--- config.mk ---
export PLATFORM = ihp-sg13g2
export DESIGN_NAME = uart_tx_arbiter
export DESIGN_NICKNAME = d
export VERILOG_FILES = /design/src/rtl/uart_tx_arbiter.sv
export SDC_FILE = /design/constraint.sdc
export NUM_CORES = 1
export LEC_CHECK = 0
export BUFFER_PORTS_ARGS = -buffer_cell sg13g2_buf_2
export CAP_MARGIN = 40
export CORE_ASPECT_RATIO = 0.8
export CORE_MARGIN = 30
export CORE_UTILIZATION = 30
export CTS_CLUSTER_DIAMETER = 50
export CTS_CLUSTER_SIZE = 7
export DETAILED_ROUTE_END_ITERATION = 8
export PLACE_DENSITY_LB_ADDON = 0.15
export SYNTH_ARGS = -nofsm -noshare
export SYNTH_HDL_FRONTEND = slang
export SYNTH_SLANG_ARGS = --single-unit
--- constraint.sdc ---
create_clock -name clk -period 1.1 [get_ports clk]
set_clock_uncertainty 0.05 [all_clocks]
set_input_delay 0 -clock clk [delete_from_list [all_inputs] [get_ports clk]]
set_output_delay 0 -clock clk [all_outputs]
set_load 0.03 [all_outputs]
--- src/rtl/uart_tx_arbiter.sv ---
// Round-robin arbiter that shares one UART transmitter between NUM_REQ byte producers.
// Latches the winner's byte, pulses tx_start/ack, then follows tx_busy until the frame ends.
module uart_tx_arbiter #(
  parameter int NUM_REQ      = 4,
  parameter int DATA_WIDTH   = 8,
  parameter int BUSY_TIMEOUT = 16,
  localparam int GW = (NUM_REQ > 1) ? $clog2(NUM_REQ) : 1
) (
  input  logic                          clk,
  input  logic                          rst,
  input  logic [NUM_REQ-1:0]            req,
  input  logic [NUM_REQ*DATA_WIDTH-1:0] req_data,
  output logic [NUM_REQ-1:0]            ack,
  output logic [NUM_REQ-1:0]            done,
  output logic                          tx_start,
  output logic [DATA_WIDTH-1:0]         tx_data,
  input  logic                          tx_busy,
  output logic [GW-1:0]                 grant_id,
  output logic                          active,
  output logic                          timeout_err
);

  localparam int TW = (BUSY_TIMEOUT > 2) ? $clog2(BUSY_TIMEOUT) : 1;

  typedef enum logic [1:0] {
    IDLE      = 2'd0,
    START     = 2'd1,
    WAIT_BUSY = 2'd2,
    WAIT_DONE = 2'd3
  } state_t;

  state_t                state_q, state_d;
  logic [NUM_REQ-1:0]    ack_q, ack_d;
  logic [NUM_REQ-1:0]    done_q, done_d;
  logic                  tx_start_q, tx_start_d;
  logic [DATA_WIDTH-1:0] tx_data_q, tx_data_d;
  logic [GW-1:0]         grant_id_q, grant_id_d;
  logic [GW-1:0]         last_grant_q, last_grant_d;
  logic                  active_q, active_d;
  logic                  timeout_q, timeout_d;
  logic [TW-1:0]         timer_q, timer_d;

  logic [DATA_WIDTH-1:0] slice [NUM_REQ];
  logic [GW:0]           idx;
  logic [GW-1:0]         win;
  logic                  found;

  for (genvar i = 0; i < NUM_REQ; i++) begin : g_slice
    assign slice[i] = req_data[i*DATA_WIDTH +: DATA_WIDTH];
  end

  // Scan upward from the requester after the last grant, wrapping once around.
  always_comb begin
    win   = '0;
    found = 1'b0;
    idx   = '0;
    for (int k = 1; k <= NUM_REQ; k++) begin
      idx = {1'b0, last_grant_q} + (GW+1)'(k);
      if (idx >= (GW+1)'(NUM_REQ)) idx = idx - (GW+1)'(NUM_REQ);
      if (!found && req[idx[GW-1:0]]) begin
        found = 1'b1;
        win   = idx[GW-1:0];
      end
    end
  end

  always_comb begin
    state_d      = state_q;
    tx_data_d    = tx_data_q;
    grant_id_d   = grant_id_q;
    last_grant_d = last_grant_q;
    timer_d      = timer_q;
    ack_d        = '0;
    done_d       = '0;
    tx_start_d   = 1'b0;
    timeout_d    = 1'b0;
    case (state_q)
      IDLE: begin
        if (found && !tx_busy) begin
          tx_data_d  = slice[win];
          grant_id_d = win;
          tx_start_d = 1'b1;
          ack_d[win] = 1'b1;
          state_d    = START;
        end
      end
      START: begin
        timer_d = '0;
        state_d = WAIT_BUSY;
      end
      WAIT_BUSY: begin
        // A busy edge coinciding with expiry still counts as a started frame.
        if (tx_busy) begin
          state_d = WAIT_DONE;
        end else if (timer_q == TW'(BUSY_TIMEOUT-1)) begin
          timeout_d    = 1'b1;
          last_grant_d = grant_id_q;
          state_d      = IDLE;
        end else begin
          timer_d = timer_q + 1'b1;
        end
      end
      WAIT_DONE: begin
        if (!tx_busy) begin
          done_d[grant_id_q] = 1'b1;
          last_grant_d       = grant_id_q;
          state_d            = IDLE;
        end
      end
      default: state_d = IDLE;
    endcase
    active_d = (state_d != IDLE);
  end

  always_ff @(posedge clk or posedge rst) begin
    if (rst) begin
      state_q      <= IDLE;
      ack_q        <= '0;
      done_q       <= '0;
      tx_start_q   <= 1'b0;
      tx_data_q    <= '0;
      grant_id_q   <= '0;
      last_grant_q <= GW'(NUM_REQ-1);
      active_q     <= 1'b0;
      timeout_q    <= 1'b0;
      timer_q      <= '0;
    end else begin
      state_q      <= state_d;
      ack_q        <= ack_d;
      done_q       <= done_d;
      tx_start_q   <= tx_start_d;
      tx_data_q    <= tx_data_d;
      grant_id_q   <= grant_id_d;
      last_grant_q <= last_grant_d;
      active_q     <= active_d;
      timeout_q    <= timeout_d;
      timer_q      <= timer_d;
    end
  end

  assign ack         = ack_q;
  assign done        = done_q;
  assign tx_start    = tx_start_q;
  assign tx_data     = tx_data_q;
  assign grant_id    = grant_id_q;
  assign active      = active_q;
  assign timeout_err = timeout_q;

endmodule

--- ihp-sg13g2_excerpts/config.mk ---
# From ihp-sg13g2/config.mk (excerpt)
# The design's config.mk overrides what is set with ?=.
export DONT_USE_CELLS += \
sg13g2_lgcp_1 \
sg13g2_sighold \
sg13g2_slgcp_1 \
sg13g2_dfrbp_2
export CORE_MARGIN ?= 17.5
export PLACE_DENSITY ?= 0.65
export MIN_ROUTING_LAYER    ?= Metal2
export MAX_ROUTING_LAYER    ?= Metal5
--- ihp-sg13g2_excerpts/tech.lef ---
# From ihp-sg13g2/lef/sg13g2_tech.lef (excerpt)
LAYER Metal1
  TYPE ROUTING ;
  DIRECTION HORIZONTAL ;
  PITCH 0.42 ;
  WIDTH 0.16 ;
END Metal1
LAYER Metal2
  TYPE ROUTING ;
  DIRECTION VERTICAL ;
  PITCH 0.48 ;
  WIDTH 0.20 ;
END Metal2
LAYER Metal3
  TYPE ROUTING ;
  DIRECTION HORIZONTAL ;
  PITCH 0.42 ;
  WIDTH 0.20 ;
END Metal3
LAYER Metal4
  TYPE ROUTING ;
  DIRECTION VERTICAL ;
  PITCH 0.48 ;
  WIDTH 0.20 ;
END Metal4
LAYER Metal5
  TYPE ROUTING ;
  DIRECTION HORIZONTAL ;
  PITCH 0.42 ;
  WIDTH 0.20 ;
END Metal5
# From ihp-sg13g2/lef/sg13g2_stdcell.lef (excerpt)
SITE CoreSite
  CLASS CORE ;
  SIZE 0.48 BY 3.78 ;
END CoreSite
--- ihp-sg13g2_excerpts/setRC.tcl ---
# From ihp-sg13g2/setRC.tcl (excerpt)
# Resistance in kohm and capacitance in pF, per um of wire. Final timing uses extracted values instead.
set_layer_rc -layer Metal2 -resistance 2.53519E-03 -capacitance 1.69121E-04
set_layer_rc -layer Metal3 -resistance 1.54329E-03 -capacitance 1.82832E-04
set_layer_rc -layer Metal4 -resistance 6.31424E-04 -capacitance 1.66454E-04
set_layer_rc -layer Metal5 -resistance 6.84051E-04 -capacitance 8.57431E-05
set_wire_rc -signal -resistance 2.07259E-03 -capacitance 1.73072E-04
set_wire_rc -clock -resistance 2.48603E-03 -capacitance 1.44812E-04
--- ihp-sg13g2_excerpts/cells.lib ---
/* Parts of the Liberty data used for synthesis and timing (excerpt, values as in the source). It
   holds, for a selection of cell families, the type with the most instances after synthesis of run
   1. Some cells of the worst setup path after synthesis of run 1 are included. Delay tables are
   given for some arcs of that path, cut to the rows and columns near its slews and loads. The other
   tables are samples, cut to their first index points. Other cells, attributes and tables are
   omitted. */
/* ihp-sg13g2/lib/sg13g2_stdcell_typ_1p20V_25C.lib */
library (sg13g2_stdcell_typ_1p20V_25C) {
  delay_model : table_lookup;
  capacitive_load_unit (1,pf);
  leakage_power_unit : "1pW";
  time_unit : "1ns";
  voltage_unit : "1V";
  input_threshold_pct_fall : 50;
  input_threshold_pct_rise : 50;
  nom_temperature : 25;
  nom_voltage : 1.2;
  output_threshold_pct_fall : 50;
  output_threshold_pct_rise : 50;
  slew_lower_threshold_pct_fall : 20;
  slew_lower_threshold_pct_rise : 20;
  slew_upper_threshold_pct_fall : 80;
  slew_upper_threshold_pct_rise : 80;
  operating_conditions (sg13g2_stdcell_typ_1p20V_25C) {
    process : 1;
    temperature : 25;
    voltage : 1.2;
  }
  lu_table_template (TIMING_DELAY_7x7ds1) {
    variable_1 : input_net_transition;
    variable_2 : total_output_net_capacitance;
  }
  power_lut_template (passive_POWER_7x1ds1) {
    variable_1 : input_transition_time;
  }
  cell (sg13g2_a21oi_2) {
    area : 14.5152;
    pin (Y) {
      direction : "output";
      function : "!((A1*A2)+B1)";
      timing () {
        related_pin : "A2";
        timing_sense : negative_unate;
        timing_type : combinational;
        cell_fall (TIMING_DELAY_7x7ds1) {
          index_1 ("0.0186, 0.0966");
          index_2 ("0.001, 0.0468");
          values ( \
            "0.0407251, 0.137925", \
            "0.0687005, 0.175312" \
          );
        }
      }
    }
    pin (A1) {
      direction : "input";
      capacitance : 0.00581304;
    }
    pin (A2) {
      direction : "input";
      capacitance : 0.00608028;
    }
    pin (B1) {
      direction : "input";
      capacitance : 0.00564011;
    }
  }
  cell (sg13g2_and2_1) {
    area : 9.072;
    pin (X) {
      direction : "output";
      function : "(A*B)";
      timing () {
        related_pin : "A";
        timing_sense : positive_unate;
        timing_type : combinational;
        cell_fall (TIMING_DELAY_7x7ds1) {
          index_1 ("0.0186, 0.0966");
          index_2 ("0.001, 0.0234");
          values ( \
            "0.0563805, 0.112298", \
            "0.0899375, 0.147249" \
          );
        }
      }
    }
    pin (A) {
      direction : "input";
      capacitance : 0.00254256;
    }
    pin (B) {
      direction : "input";
      capacitance : 0.00253612;
    }
  }
  cell (sg13g2_and3_1) {
    area : 12.7008;
    pin (X) {
      direction : "output";
      function : "(A*B*C)";
      timing () {
        related_pin : "B";
        timing_sense : positive_unate;
        timing_type : combinational;
        cell_rise (TIMING_DELAY_7x7ds1) {
          index_1 ("0.0186, 0.0966, 0.174");
          index_2 ("0.001, 0.0234");
          values ( \
            "0.0991048, 0.174572", \
            "0.129781, 0.205969", \
            "0.152556, 0.230409" \
          );
        }
      }
    }
    pin (A) {
      direction : "input";
      capacitance : 0.00253572;
    }
    pin (B) {
      direction : "input";
      capacitance : 0.00251441;
    }
    pin (C) {
      direction : "input";
      capacitance : 0.00252248;
    }
  }
  cell (sg13g2_buf_16) {
    area : 45.36;
    pin (X) {
      direction : "output";
      function : "A";
      timing () {
        related_pin : "A";
        timing_sense : positive_unate;
        timing_type : combinational;
        cell_rise (TIMING_DELAY_7x7ds1) {
          index_1 ("0.0186, 0.0966, 0.174");
          index_2 ("0.001, 0.3744");
          values ( \
            "0.0559696, 0.129942", \
            "0.09361, 0.168776", \
            "0.118026, 0.195208" \
          );
        }
      }
    }
    pin (A) {
      direction : "input";
      capacitance : 0.0170499;
    }
  }
  cell (sg13g2_dfrbpq_1) {
    area : 48.9888;
    cell_leakage_power : 510.516;
    pin (Q) {
      direction : "output";
      function : "IQ";
      timing () {
        related_pin : "CLK";
        timing_sense : non_unate;
        timing_type : rising_edge;
        cell_fall (TIMING_DELAY_7x7ds1) {
          index_1 ("0.0186, 0.0966");
          index_2 ("0.001, 0.0234");
          values ( \
            "0.154285, 0.209118", \
            "0.191894, 0.246853" \
          );
        }
      }
    }
    pin (CLK) {
      direction : "input";
      capacitance : 0.00276968;
      internal_power () {
        rise_power (passive_POWER_7x1ds1) {
          index_1 ("0.0186, 0.0966");
          values ( \
            "0.0110468, 0.0106605" \
          );
        }
      }
    }
    pin (D) {
      direction : "input";
      capacitance : 0.00141962;
    }
    pin (RESET_B) {
      direction : "input";
      capacitance : 0.00508666;
    }
    ff (IQ,IQN) {
      clear : "RESET_B'";
      clocked_on : "CLK";
      next_state : "D";
    }
  }
  cell (sg13g2_nand2_1) {
    area : 7.2576;
    cell_leakage_power : 81.2456;
    pin (Y) {
      direction : "output";
      function : "!(A*B)";
    }
    pin (A) {
      direction : "input";
      capacitance : 0.00288593;
    }
    pin (B) {
      direction : "input";
      capacitance : 0.00297812;
    }
  }
  cell (sg13g2_nor2_1) {
    area : 7.2576;
    cell_leakage_power : 82.9235;
    pin (Y) {
      direction : "output";
      function : "!(A+B)";
    }
    pin (A) {
      direction : "input";
      capacitance : 0.00304068;
    }
    pin (B) {
      direction : "input";
      capacitance : 0.00291906;
    }
  }
  cell (sg13g2_o21ai_1) {
    area : 9.072;
    cell_leakage_power : 126.64;
    pin (Y) {
      direction : "output";
      function : "!((A1+A2)*B1)";
      timing () {
        related_pin : "A1";
        timing_sense : negative_unate;
        timing_type : combinational;
        cell_rise (TIMING_DELAY_7x7ds1) {
          index_1 ("0.0186, 0.0966, 0.174");
          index_2 ("0.001, 0.0234, 0.039");
          values ( \
            "0.0668415, 0.223627, 0.330984", \
            "0.0953483, 0.256032, 0.363672", \
            "0.113884, 0.283765, 0.391799" \
          );
        }
      }
    }
    pin (A1) {
      direction : "input";
      capacitance : 0.00337155;
    }
    pin (A2) {
      direction : "input";
      capacitance : 0.0033406;
    }
    pin (B1) {
      direction : "input";
      capacitance : 0.00320963;
    }
  }
}
The excerpt's cells in the synthesized netlist of run 1:

Instances and area
* dfrbpq_1: number 29, area of all instances 1420.7 µm²
* o21ai_1: number 18, area of all instances 163.3 µm²
* nor2_1: number 17, area of all instances 123.4 µm²
* nand2_1: number 15, area of all instances 108.9 µm²
* a21oi_2: number 7, area of all instances 101.6 µm²
* and2_1: number 4, area of all instances 36.3 µm²
* and3_1: number 2, area of all instances 25.4 µm²
* buf_16: number 1, area of all instances 45.4 µm²
* types not in the excerpt (17): number 68, area of all instances 702.2 µm²
* total: number 161, area of all instances 2727.0 µm²

Cell delays on the worst setup path before layout of run 1:

Ideal clock, no wire load.

* kind: register -> register
* launch clock arrival: 0.0000 ns

Arc by arc
* dfrbpq_1: pins CLK -> Q, edges rise -> fall, input transition 0.0000 ns, output load 0.0113 pF, cell delay 0.1704 ns
* and2_1: pins A -> X, edges fall -> fall, input transition 0.0439 ns, output load 0.0062 pF, cell delay 0.0804 ns
* o21ai_1: pins A1 -> Y, edges fall -> rise, input transition 0.0306 ns, output load 0.0039 pF, cell delay 0.0913 ns
* buf_4: pins A -> X, edges rise -> rise, input transition 0.0756 ns, output load 0.0308 pF, cell delay 0.1260 ns
* and3_1: pins B -> X, edges rise -> rise, input transition 0.0492 ns, output load 0.0087 pF, cell delay 0.1372 ns
* buf_8: pins A -> X, edges rise -> rise, input transition 0.0540 ns, output load 0.0486 pF, cell delay 0.0918 ns
* buf_16: pins A -> X, edges rise -> rise, input transition 0.0388 ns, output load 0.0519 pF, cell delay 0.0758 ns
* a21oi_2: pins A2 -> Y, edges rise -> fall, input transition 0.0277 ns, output load 0.0030 pF, cell delay 0.0482 ns
* a221oi_1: pins B2 -> Y, edges fall -> rise, input transition 0.0300 ns, output load 0.0014 pF, cell delay 0.1152 ns

* arrival: 0.9364 ns
* data required time: 0.9121 ns
* slack: -0.0244 ns

==> metrics, run 1 <==
status complete, but fails checks; failing checks negative setup slack; H-tree depth 3; initial antenna violation count 0; CTS max path bufs 2; Final nets 322; clock root buffer buf_4; Worst Path Max Fanout 4; Final setup viols 8; Routed Antenna Nets 0; ANT cells 0; DRC 0; share of cells above drive strength 1 0.333; Tmin final 1.13 ns; Register Area 0.00142 sq mm; Metal4 wire len 172 um; Critical Path End Type flop; die width 167 um; Yosys cell types 25; Leak 325 nW; flops & latches, synth 29; multi-input logic area 0.00107 sq mm; grt ovf 0; Worst-Skew Late Latency 0.22 ns; commonest non-fill, non-tap cell in the layout buf_2; first-pass GRT wire length 11.3 mm; worst reg2reg path startpoint last_grant_q[0]; initial DRC count 85; Metal2 wire length 4.08 mm; max cap viols 0; most frequent cells in the layout buf_2, dfrbpq_1, buf_1, dlygate4sd3_1, o21ai_1; Layout Utilization 0.457; Slew @ Worst Pin 0.233 ns; clk sink count 29; period utilization 1.03; Area growth syn-to-layout 48.0%; Max Slew Vio Count 0; worst setup path startpoint last_grant_q[0]; post-synthesis sequential area ratio 0.521; Port Buffers 59; synth top area cells dfrbpq_1, o21ai_1, a221oi_1; critical setup path kind flop to flop; DRT Pass-1 Iters 4; critical path required time 1.14 ns; hold_sp req_data[0]; top-area cell type share of the netlist area 0.521; Final Hold Vio Count 0; cell taking the most area after synthesis dfrbpq_1; Critical Path AT 1.17 ns; cts bufs inserted 9; Synthesized Nets 200; Tap Count 0; Layout Cells excl Fill 288; Ys Warns 1; max frequency 882 MHz; post-route setup slack -0.0334 ns; largest net degree at the start of global routing 9; Detailed Place HPWL 5.82 mm; Mapped Area 0.00273 sq mm; Fin Hold WS 0.0720 ns; Min-Delay Path Class primary input to flop; dpl cells 243; vias in the first global route 1664; maximum vdd drop 5.59 mV; Routability Congestion 0.508; CTS tree done; Initial Utilization 0.309; Metal3 WL 3.33 mm; # fillers 539; CP Launch Type flop; DR WL/cell 26.3 um; die area 0.0242 sq mm; DRT Wirelength 7.58 mm; I/O pins 60; post-synthesis cell count 161; max-fanout violation count 0; Core ar. 0.00882 sq mm; global-route usage over all layers 0.0433; Avg Synthesized Cell Area 16.9 sq um; DR vias/cell 5.36; RSZ-0062 raised after global routing true; Power Density 1010 mW/mm^2; Die H 145 um; Rows 22; clk slew on worst S/H paths 0.04 ns; Via Count 1545; Slew headroom 0.907
layer usage:
metal / GRT usage / share of wire
Metal5: 0 / 0
Metal3: 0.0695 / 0.44
Metal4: 0 / 0.023
Metal2: 0.108 / 0.54
through the flow:
| step | setup WS [ns] | setup TNS [ns] | instance area [sq um] | total power, W |
|---|---|---|---|---|
| floorplan | -0.00354 | -0.00354 | 2730 | 0.00289 |
| global placement | -0.0238 | -0.131 | 3390 | 0.00337 |
| detailed placement | -0.0452 | -0.261 | 3390 | 0.00336 |
| CTS | -0.0359 | -0.210 | 4000 | 0.00409 |
| global route | -0.104 | -0.780 | 4040 | 0.00430 |
| finish | -0.0334 | -0.139 | 4040 | 0.00407 |
cells by family (layout without fill, tap and decap cells):
| group | count (synthesis) | after routing | share of synthesized area |
|---|---|---|---|
| DFF | 29 | 29 | 0.521 |
| AOI/OAI and AO/OA | 45 | 45 | 0.186 |
| buffers and inverters | 24 | 151 | 0.0885 |
| and+or+nand+nor | 63 | 63 | 0.205 |
synthesized netlist by cell type:
| cell | number |
|---|---|
| o21ai_1 | 18 |
| or2_2 | 1 |
| dfrbpq_1 | 29 |
| buf_16 | 1 |
| or2_1 | 1 |
| nor4_1 | 1 |
| buf_4 | 3 |
| nand3_1 | 2 |
| nand2b_1 | 1 |
| a21oi_1 | 8 |
| buf_1 | 4 |
| and3_1 | 2 |
| and4_1 | 1 |
| nand4_1 | 9 |
| a221oi_1 | 9 |
| a21oi_2 | 7 |
| nor3_1 | 4 |
| nor2_1 | 17 |
| and2_1 | 4 |
| nor4_2 | 1 |
| nand2_1 | 15 |
| a21o_1 | 3 |
| nor2b_1 | 4 |
| buf_8 | 2 |
| inv_1 | 14 |
timing repair:
item | CTS | global route
resized for setup | 7 | 3
hold endpoints to repair | 13 | 0
setup buffers | 0 | 4
hold buffers | 25 | 0
pin swaps | 4 | 12
endpoints found under the setup margin | 8 | 10
state kept, by name, indices dropped and copies added (netlist names):
name          count
timer_q           4
timeout_err       1
last_grant_q      2
grant_id          2
done              4
tx_start          1
ack               4
state_q           2
active            1
tx_data           8
worst max-delay path, cell delays in order (launching register included):
cell      delay, ns
dfrbpq_2       0.19
and2_1         0.08
buf_1          0.07
a221oi_1       0.20
nand2_1        0.15
buf_4          0.12
a21oi_1        0.07
a221oi_1       0.08
power breakdown:
part	internal, W	total (W)	switching [W]
Clock	0.000347	0.000619	0.000271
Combinational	0.000614	0.00141	0.000801
Sequential	0.00189	0.00204	0.000144
Total	0.00285	0.00407	0.00122
worst paths after layout:
check	depth (start not counted)	to	slack, ns
worst max-delay path	7	tx_data[6]	-0.03
worst min-delay path	5	tx_data[0]	0.07
worst max register to register	7	tx_data[6]	-0.03
worst min register to register	2	timeout_err	0.25
max in group asynchronous	3	timer_q[0]	0.62
min in group asynchronous	2	tx_data[2]	0.08
area by class of cell:
cell class	instances	share of cell area
clock buffer	13	0.0396
clock inverter	3	0.00405
timing repair buffer	121	0.320
sequential	29	0.353
inverter	14	0.0189
multi-input combinational	108	0.265
Power figures use the tool's default switching activity.
==> run 2, diff against run 1 <==
--- a/config.mk
+++ b/config.mk
@@ -14,6 +14,7 @@
 export CTS_CLUSTER_SIZE = 7
 export DETAILED_ROUTE_END_ITERATION = 8
 export PLACE_DENSITY_LB_ADDON = 0.15
+export RECOVER_POWER = 50
 export SYNTH_ARGS = -nofsm -noshare
 export SYNTH_HDL_FRONTEND = slang
 export SYNTH_SLANG_ARGS = --single-unit
==> metrics, run 2 (same netlist as run 1, synthesis figures left out) <==
Critical-path top delay cell a221oi_1 (unchanged); Area growth syn-to-layout 47.6% (was 48.0%); DRT Pass-1 Iters 4 (unchanged); DR WL/cell 26.4 um (was 26.3 um); max cap viols 0 (unchanged); die width 167 um (unchanged); Logic pwr share 0.347 (was 0.348); Min-Delay Path Class primary input to flop (unchanged); Area after DPL 0.00339 sq mm (unchanged); Port Buffers 59 (unchanged); Critical Path End Type flop (unchanged); Sw Pwr 0.00122 W (about the same); Max Slew Vio Count 0 (unchanged); internal power 0.00285 W (about the same); CTS max path bufs 2 (unchanged); Metal4 wire len 103 um (was 172 um); CP cell instances and2_1 > buf_1 > a221oi_1 > nand2_1 > buf_4 > a21oi_1 > a221oi_1 (unchanged); max-fanout violation count 0 (unchanged); critical path required time 1.14 ns (about the same); Tap Count 0 (unchanged); Fin Setup TNS -0.143 ns (was -0.139 ns); grt ovf 0 (unchanged); global-route usage over all layers 0.0433 (unchanged); r2r setup slk -0.03 ns (about the same); Worst Path Max Fanout 4 (unchanged); DRC 0 (unchanged); Metal3 WL 3.33 mm (about the same); RSZ-0062 raised after global routing true (unchanged); status complete, but fails checks (unchanged); CP dominant cell by count a221oi_1 (unchanged); post-route cell area 0.00403 sq mm (was 0.00404 sq mm); Final setup viols 8 (unchanged); Core ar. 0.00882 sq mm (unchanged); Critical Path AT 1.17 ns (about the same); Crit path depth 7 (unchanged); clk slew on worst S/H paths 0.04 ns (about the same); share of cells above drive strength 1 0.316 (was 0.333); Power, Total 0.00407 W (about the same); clk sink count 29 (unchanged); Register Area 0.00142 sq mm (unchanged); Switching Share 0.299 (about the same); max FFs per register 8 (unchanged); Rows 22 (unchanged); initial DRC count 93 (was 85); post-route setup slack -0.0334 ns (about the same); Via Count 1541 (was 1545); cts bufs inserted 9 (unchanged); hold_sp req_data[0] (unchanged); I/O pins 60 (unchanged); Slew headroom 0.907 (unchanged); # fillers 539 (unchanged); FF-to-FF End tx_data[6] (unchanged); Layout Utilization 0.456 (was 0.457); Final Hold Vio Count 0 (unchanged); first-pass GRT wire length 11.3 mm (unchanged); CTS tree done (unchanged); most frequent cells in the layout buf_2, buf_1, dfrbpq_1, dlygate4sd3_1, o21ai_1 (was buf_2, dfrbpq_1, buf_1, dlygate4sd3_1, o21ai_1); Initial Utilization 0.309 (unchanged); Slew @ Worst Pin 0.233 ns (unchanged); Routed Antenna Nets 0 (unchanged); initial antenna violation count 0 (unchanged); Metal2 wire length 4.16 mm (was 4.08 mm); H-tree depth 3 (unchanged); DRT Wirelength 7.60 mm (was 7.58 mm); maximum vdd drop 5.63 mV (was 5.59 mV); worst reg2reg path startpoint last_grant_q[0] (unchanged); R2R cell count 7 (unchanged); WP buf/inv 2 (unchanged); Seq pwr share 0.501 (was 0.500); Hold Path Depth 5 (unchanged); critical setup path kind flop to flop (unchanged); Detailed Place HPWL 5.82 mm (unchanged); Worst-Skew Late Latency 0.22 ns (about the same); Worst path top cell family by delay compound AO/OA/AOI/OAI gates (unchanged); Tmin final 1.13 ns (about the same); period utilization 1.03 (about the same); max frequency 882 MHz (about the same); Top Layer Used Metal4 (unchanged); Routability Congestion 0.508 (unchanged); multi-input logic area 0.00107 sq mm (unchanged); failing checks negative setup slack (unchanged); Worst path max stage delay 0.20 ns (about the same); WHS Endpoint tx_data[0] (unchanged); vias in the first global route 1664 (unchanged); die area 0.0242 sq mm (unchanged); largest net degree at the start of global routing 9 (unchanged); Leak 325 nW (about the same); ANT cells 0 (unchanged); commonest non-fill, non-tap cell in the layout buf_2 (unchanged); CP Launch Type flop (unchanged); Power Density 1010 mW/mm^2 (about the same); Clock Power Share 0.152 (about the same); clock root buffer buf_4 (unchanged); DR vias/cell 5.35 (was 5.36); Die H 145 um (unchanged); Final nets 322 (unchanged)
run 2: how the worst max path moves through the flow:
stage	slack, ns	from	end
after CTS	-0.04	last_grant_q[0]	tx_data[0]
after detailed placement	-0.05	last_grant_q[0]	tx_data[0]
after floorplan	-0.004	last_grant_q[0]	tx_data[0]
after global routing	-0.10	last_grant_q[0]	tx_data[0]
final	-0.03	last_grant_q[0]	tx_data[6]
after global placement	-0.02	last_grant_q[0]	tx_data[6]
run 2: final cells by class:
| class | count | share of cell area |
|---|---|---|
| clock inverter | 3 | 0.00406 |
| timing repair buffer | 121 | 0.319 |
| sequential | 29 | 0.353 |
| clock buffer | 13 | 0.0397 |
| multi-input combinational | 108 | 0.265 |
| inverter | 14 | 0.0189 |
run 2: worst reg2reg max path: stages (launching register included):
cell and delay, ns:
dfrbpq_2 0.19, and2_1 0.08, buf_1 0.07, a221oi_1 0.20
nand2_1 0.15, buf_4 0.12, a21oi_1 0.07, a221oi_1 0.08
run 2: stage by stage:
stage          setup slack, ns  hold WS [ns]  cells
2_1_floorplan         -0.00354        0.0582    161
3_3_place_gp           -0.0238         0.130    243
3_5_place_dp           -0.0452         0.137    243
4_1_cts                -0.0359        0.0471    284
5_1_grt                 -0.104        0.0613    288
6_report               -0.0334        0.0698    288
run 2: timing repair:
action,4_1_cts,5_1_grt
hold endpoints to repair,13,0
setup buffers,0,4
pin swaps,4,12
setup endpoints to repair,8,10
gates resized for setup,7,3
hold buffers,25,0
run 2: layer usage:
layer / vias to the layer above / GRT usage
Metal5: - / 0
Metal4: 0 / 0
Metal3: 26 / 0.0695
Metal2: 679 / 0.108
Metal1: 836 / -
run 2: power by group through the flow:
stage,Sequential [W],Combinational [W],Clock [W]
after detailed placement,0.00205,0.00131,0
after CTS,0.00204,0.00141,0.000645
after floorplan,0.00224,0.000648,0
after global placement,0.00206,0.00131,0
after global routing,0.00206,0.00154,0.000687
final,0.00204,0.00141,0.000620
==> run 3, diff against run 2 <==
--- a/config.mk
+++ b/config.mk
@@ -9,7 +9,7 @@
 export CAP_MARGIN = 40
 export CORE_ASPECT_RATIO = 0.8
 export CORE_MARGIN = 30
-export CORE_UTILIZATION = 30
+export CORE_UTILIZATION = 45
 export CTS_CLUSTER_DIAMETER = 50
 export CTS_CLUSTER_SIZE = 7
 export DETAILED_ROUTE_END_ITERATION = 8
==> metrics, run 3 (same netlist as run 1, synthesis figures left out) <==
status complete, but fails checks (unchanged); failing checks negative setup slack (unchanged); Worst-Skew Late Latency 0.22 ns (about the same); max FFs per register 8 (unchanged); max cap viols 0 (unchanged); DRT Pass-1 Iters 4 (unchanged); Area after DPL 0.00332 sq mm (was 0.00339 sq mm); R2R cell count 6 (was 7); Initial Utilization 0.464 (was 0.309); Final nets 314 (was 322); CP cell instances and2_1 > o21ai_1 > and3_2 > buf_4 > o21ai_1 > a221oi_1 (was and2_1 > buf_1 > a221oi_1 > nand2_1 > buf_4 > a21oi_1 > a221oi_1); period utilization 1.02 (was 1.03); RSZ-0062 raised after global routing true (unchanged); initial DRC count 129 (was 93); critical path required time 1.13 ns (was 1.14 ns); Power Density 1020 mW/mm^2 (was 1010 mW/mm^2); critical setup path kind flop to flop (unchanged); Tap Count 0 (unchanged); Die H 130 um (was 145 um); ANT cells 0 (unchanged); Routed Antenna Nets 0 (unchanged); DRT Wirelength 7.48 mm (was 7.60 mm); DRC 0 (unchanged); clock root buffer buf_4 (unchanged); Rows 18 (was 22); DR WL/cell 26.7 um (was 26.4 um); maximum vdd drop 9.38 mV (was 5.63 mV); Port Buffers 59 (unchanged); Slew @ Worst Pin 0.238 ns (was 0.233 ns); die area 0.0191 sq mm (was 0.0242 sq mm); WP buf/inv 1 (was 2); Critical Path End Type flop (unchanged); FF-to-FF End tx_data[0] (was tx_data[6]); first-pass GRT wire length 10.9 mm (was 11.3 mm); Final setup viols 5 (was 8); Detailed Place HPWL 5.65 mm (was 5.82 mm); worst reg2reg path startpoint last_grant_q[0] (unchanged); H-tree depth 3 (unchanged); Metal3 WL 3.02 mm (was 3.33 mm); Layout Cells excl Fill 280 (was 288); max frequency 893 MHz (was 882 MHz); Core ar. 0.00588 sq mm (was 0.00882 sq mm); Critical-path top delay cell dfrbpq_2 (was a221oi_1); Worst Path Max Fanout 6 (was 4); dpl cells 236 (was 243); Slew headroom 0.905 (was 0.907); post-route setup slack -0.0197 ns (was -0.0334 ns); grt ovf 0 (unchanged); Tmin final 1.12 ns (was 1.13 ns); Min-Delay Path Class primary input to asynchronous set/reset pin (was primary input to flop); CP Launch Type flop (unchanged); post-route cell area 0.00393 sq mm (was 0.00403 sq mm); initial antenna violation count 0 (unchanged); Fin Hold WS 0.0622 ns (was 0.0698 ns); die width 147 um (was 167 um); Fin Setup TNS -0.0493 ns (was -0.143 ns); Worst path top cell family by delay compound AO/OA/AOI/OAI gates (unchanged); Area growth syn-to-layout 44.2% (was 47.6%); I/O pins 60 (unchanged); clk sink count 29 (unchanged); DR vias/cell 5.78 (was 5.35); commonest non-fill, non-tap cell in the layout buf_2 (unchanged); Leak 151 nW (was 325 nW); cts bufs inserted 9 (unchanged); r2r setup slk -0.02 ns (was -0.03 ns); largest net degree at the start of global routing 9 (unchanged); Final Hold Vio Count 0 (unchanged); # fillers 292 (was 539); clk slew on worst S/H paths 0.04 ns (about the same); Metal4 wire len 360 um (was 103 um); Routability Congestion 0.514 (was 0.508); Crit path depth 6 (was 7); Max Slew Vio Count 0 (unchanged); max-fanout violation count 0 (unchanged); Critical Path AT 1.15 ns (was 1.17 ns); vias in the first global route 1587 (was 1664); Worst path max stage delay 0.20 ns (about the same); Metal2 wire length 4.09 mm (was 4.16 mm); Via Count 1618 (was 1541); CP dominant cell by count o21ai_1 (was a221oi_1); global-route usage over all layers 0.0532 (was 0.0433); most frequent cells in the layout buf_2, buf_1, dfrbpq_1, dlygate4sd3_1, o21ai_1 (unchanged); share of cells above drive strength 1 0.296 (was 0.316); CTS tree done (unchanged); CTS max path bufs 2 (unchanged); Layout Utilization 0.669 (was 0.456)
-- run 3: cell count changes in the layout (fill, tap and decap cells not counted) --
cell    delta
buf_2      -5
buf_1      -1
buf_4      -1
buf_8      -1
nor2_1     +1
nor2_2     -1
-- run 3: layout make-up --
cell class / count / area, sq um / area share
sequential: 29 / 1420 / 0.362
timing repair buffer: 113 / 1190 / 0.303
multi-input combinational: 108 / 1070 / 0.271
clock buffer: 13 / 160 / 0.0406
inverter: 14 / 76.2 / 0.0194
clock inverter: 3 / 16.3 / 0.00415
-- run 3: worst max path at each step --
stage | start | to | slack [ns]
after global routing | last_grant_q[0] | tx_data[1] | -0.08
after CTS | last_grant_q[0] | tx_data[6] | -0.03
final | last_grant_q[0] | tx_data[0] | -0.02
after floorplan | last_grant_q[0] | tx_data[0] | -0.004
after global placement | last_grant_q[0] | tx_data[6] | 0.005
after detailed placement | last_grant_q[0] | tx_data[5] | -0.05
-- run 3: repair_timing --
item	4_1_cts	5_1_grt
hold buffers	24	1
hold endpoints to repair	13	1
resized for setup	3	1
gates cloned	0	0
pin swaps	2	2
endpoints found under the setup margin	8	8
setup buffers	1	2
-- run 3: per-stage QoR --
step / setup slack [ns] / total power (W)
floorplan: -0.00354 / 0.00289
global placement: 0.00532 / 0.00327
detailed placement: -0.0507 / 0.00331
CTS: -0.0277 / 0.00400
global route: -0.0827 / 0.00421
finish: -0.0197 / 0.00399
-- run 3: metal layers --
| layer | GRT usage | up-vias | part of all wire |
|---|---|---|---|
| Metal3 | 0.0779 | 55 | 0.40 |
| Metal1 | - | 818 | - |
| Metal5 | 0 | - | 0 |
| Metal4 | 0.00207 | 0 | 0.048 |
| Metal2 | 0.139 | 745 | 0.55 |
-- run 3: power breakdown --
part | internal (W) | switching, W
combinational | 0.000552 | 0.000784
sequential | 0.00189 | 0.000155
clock | 0.000347 | 0.000265
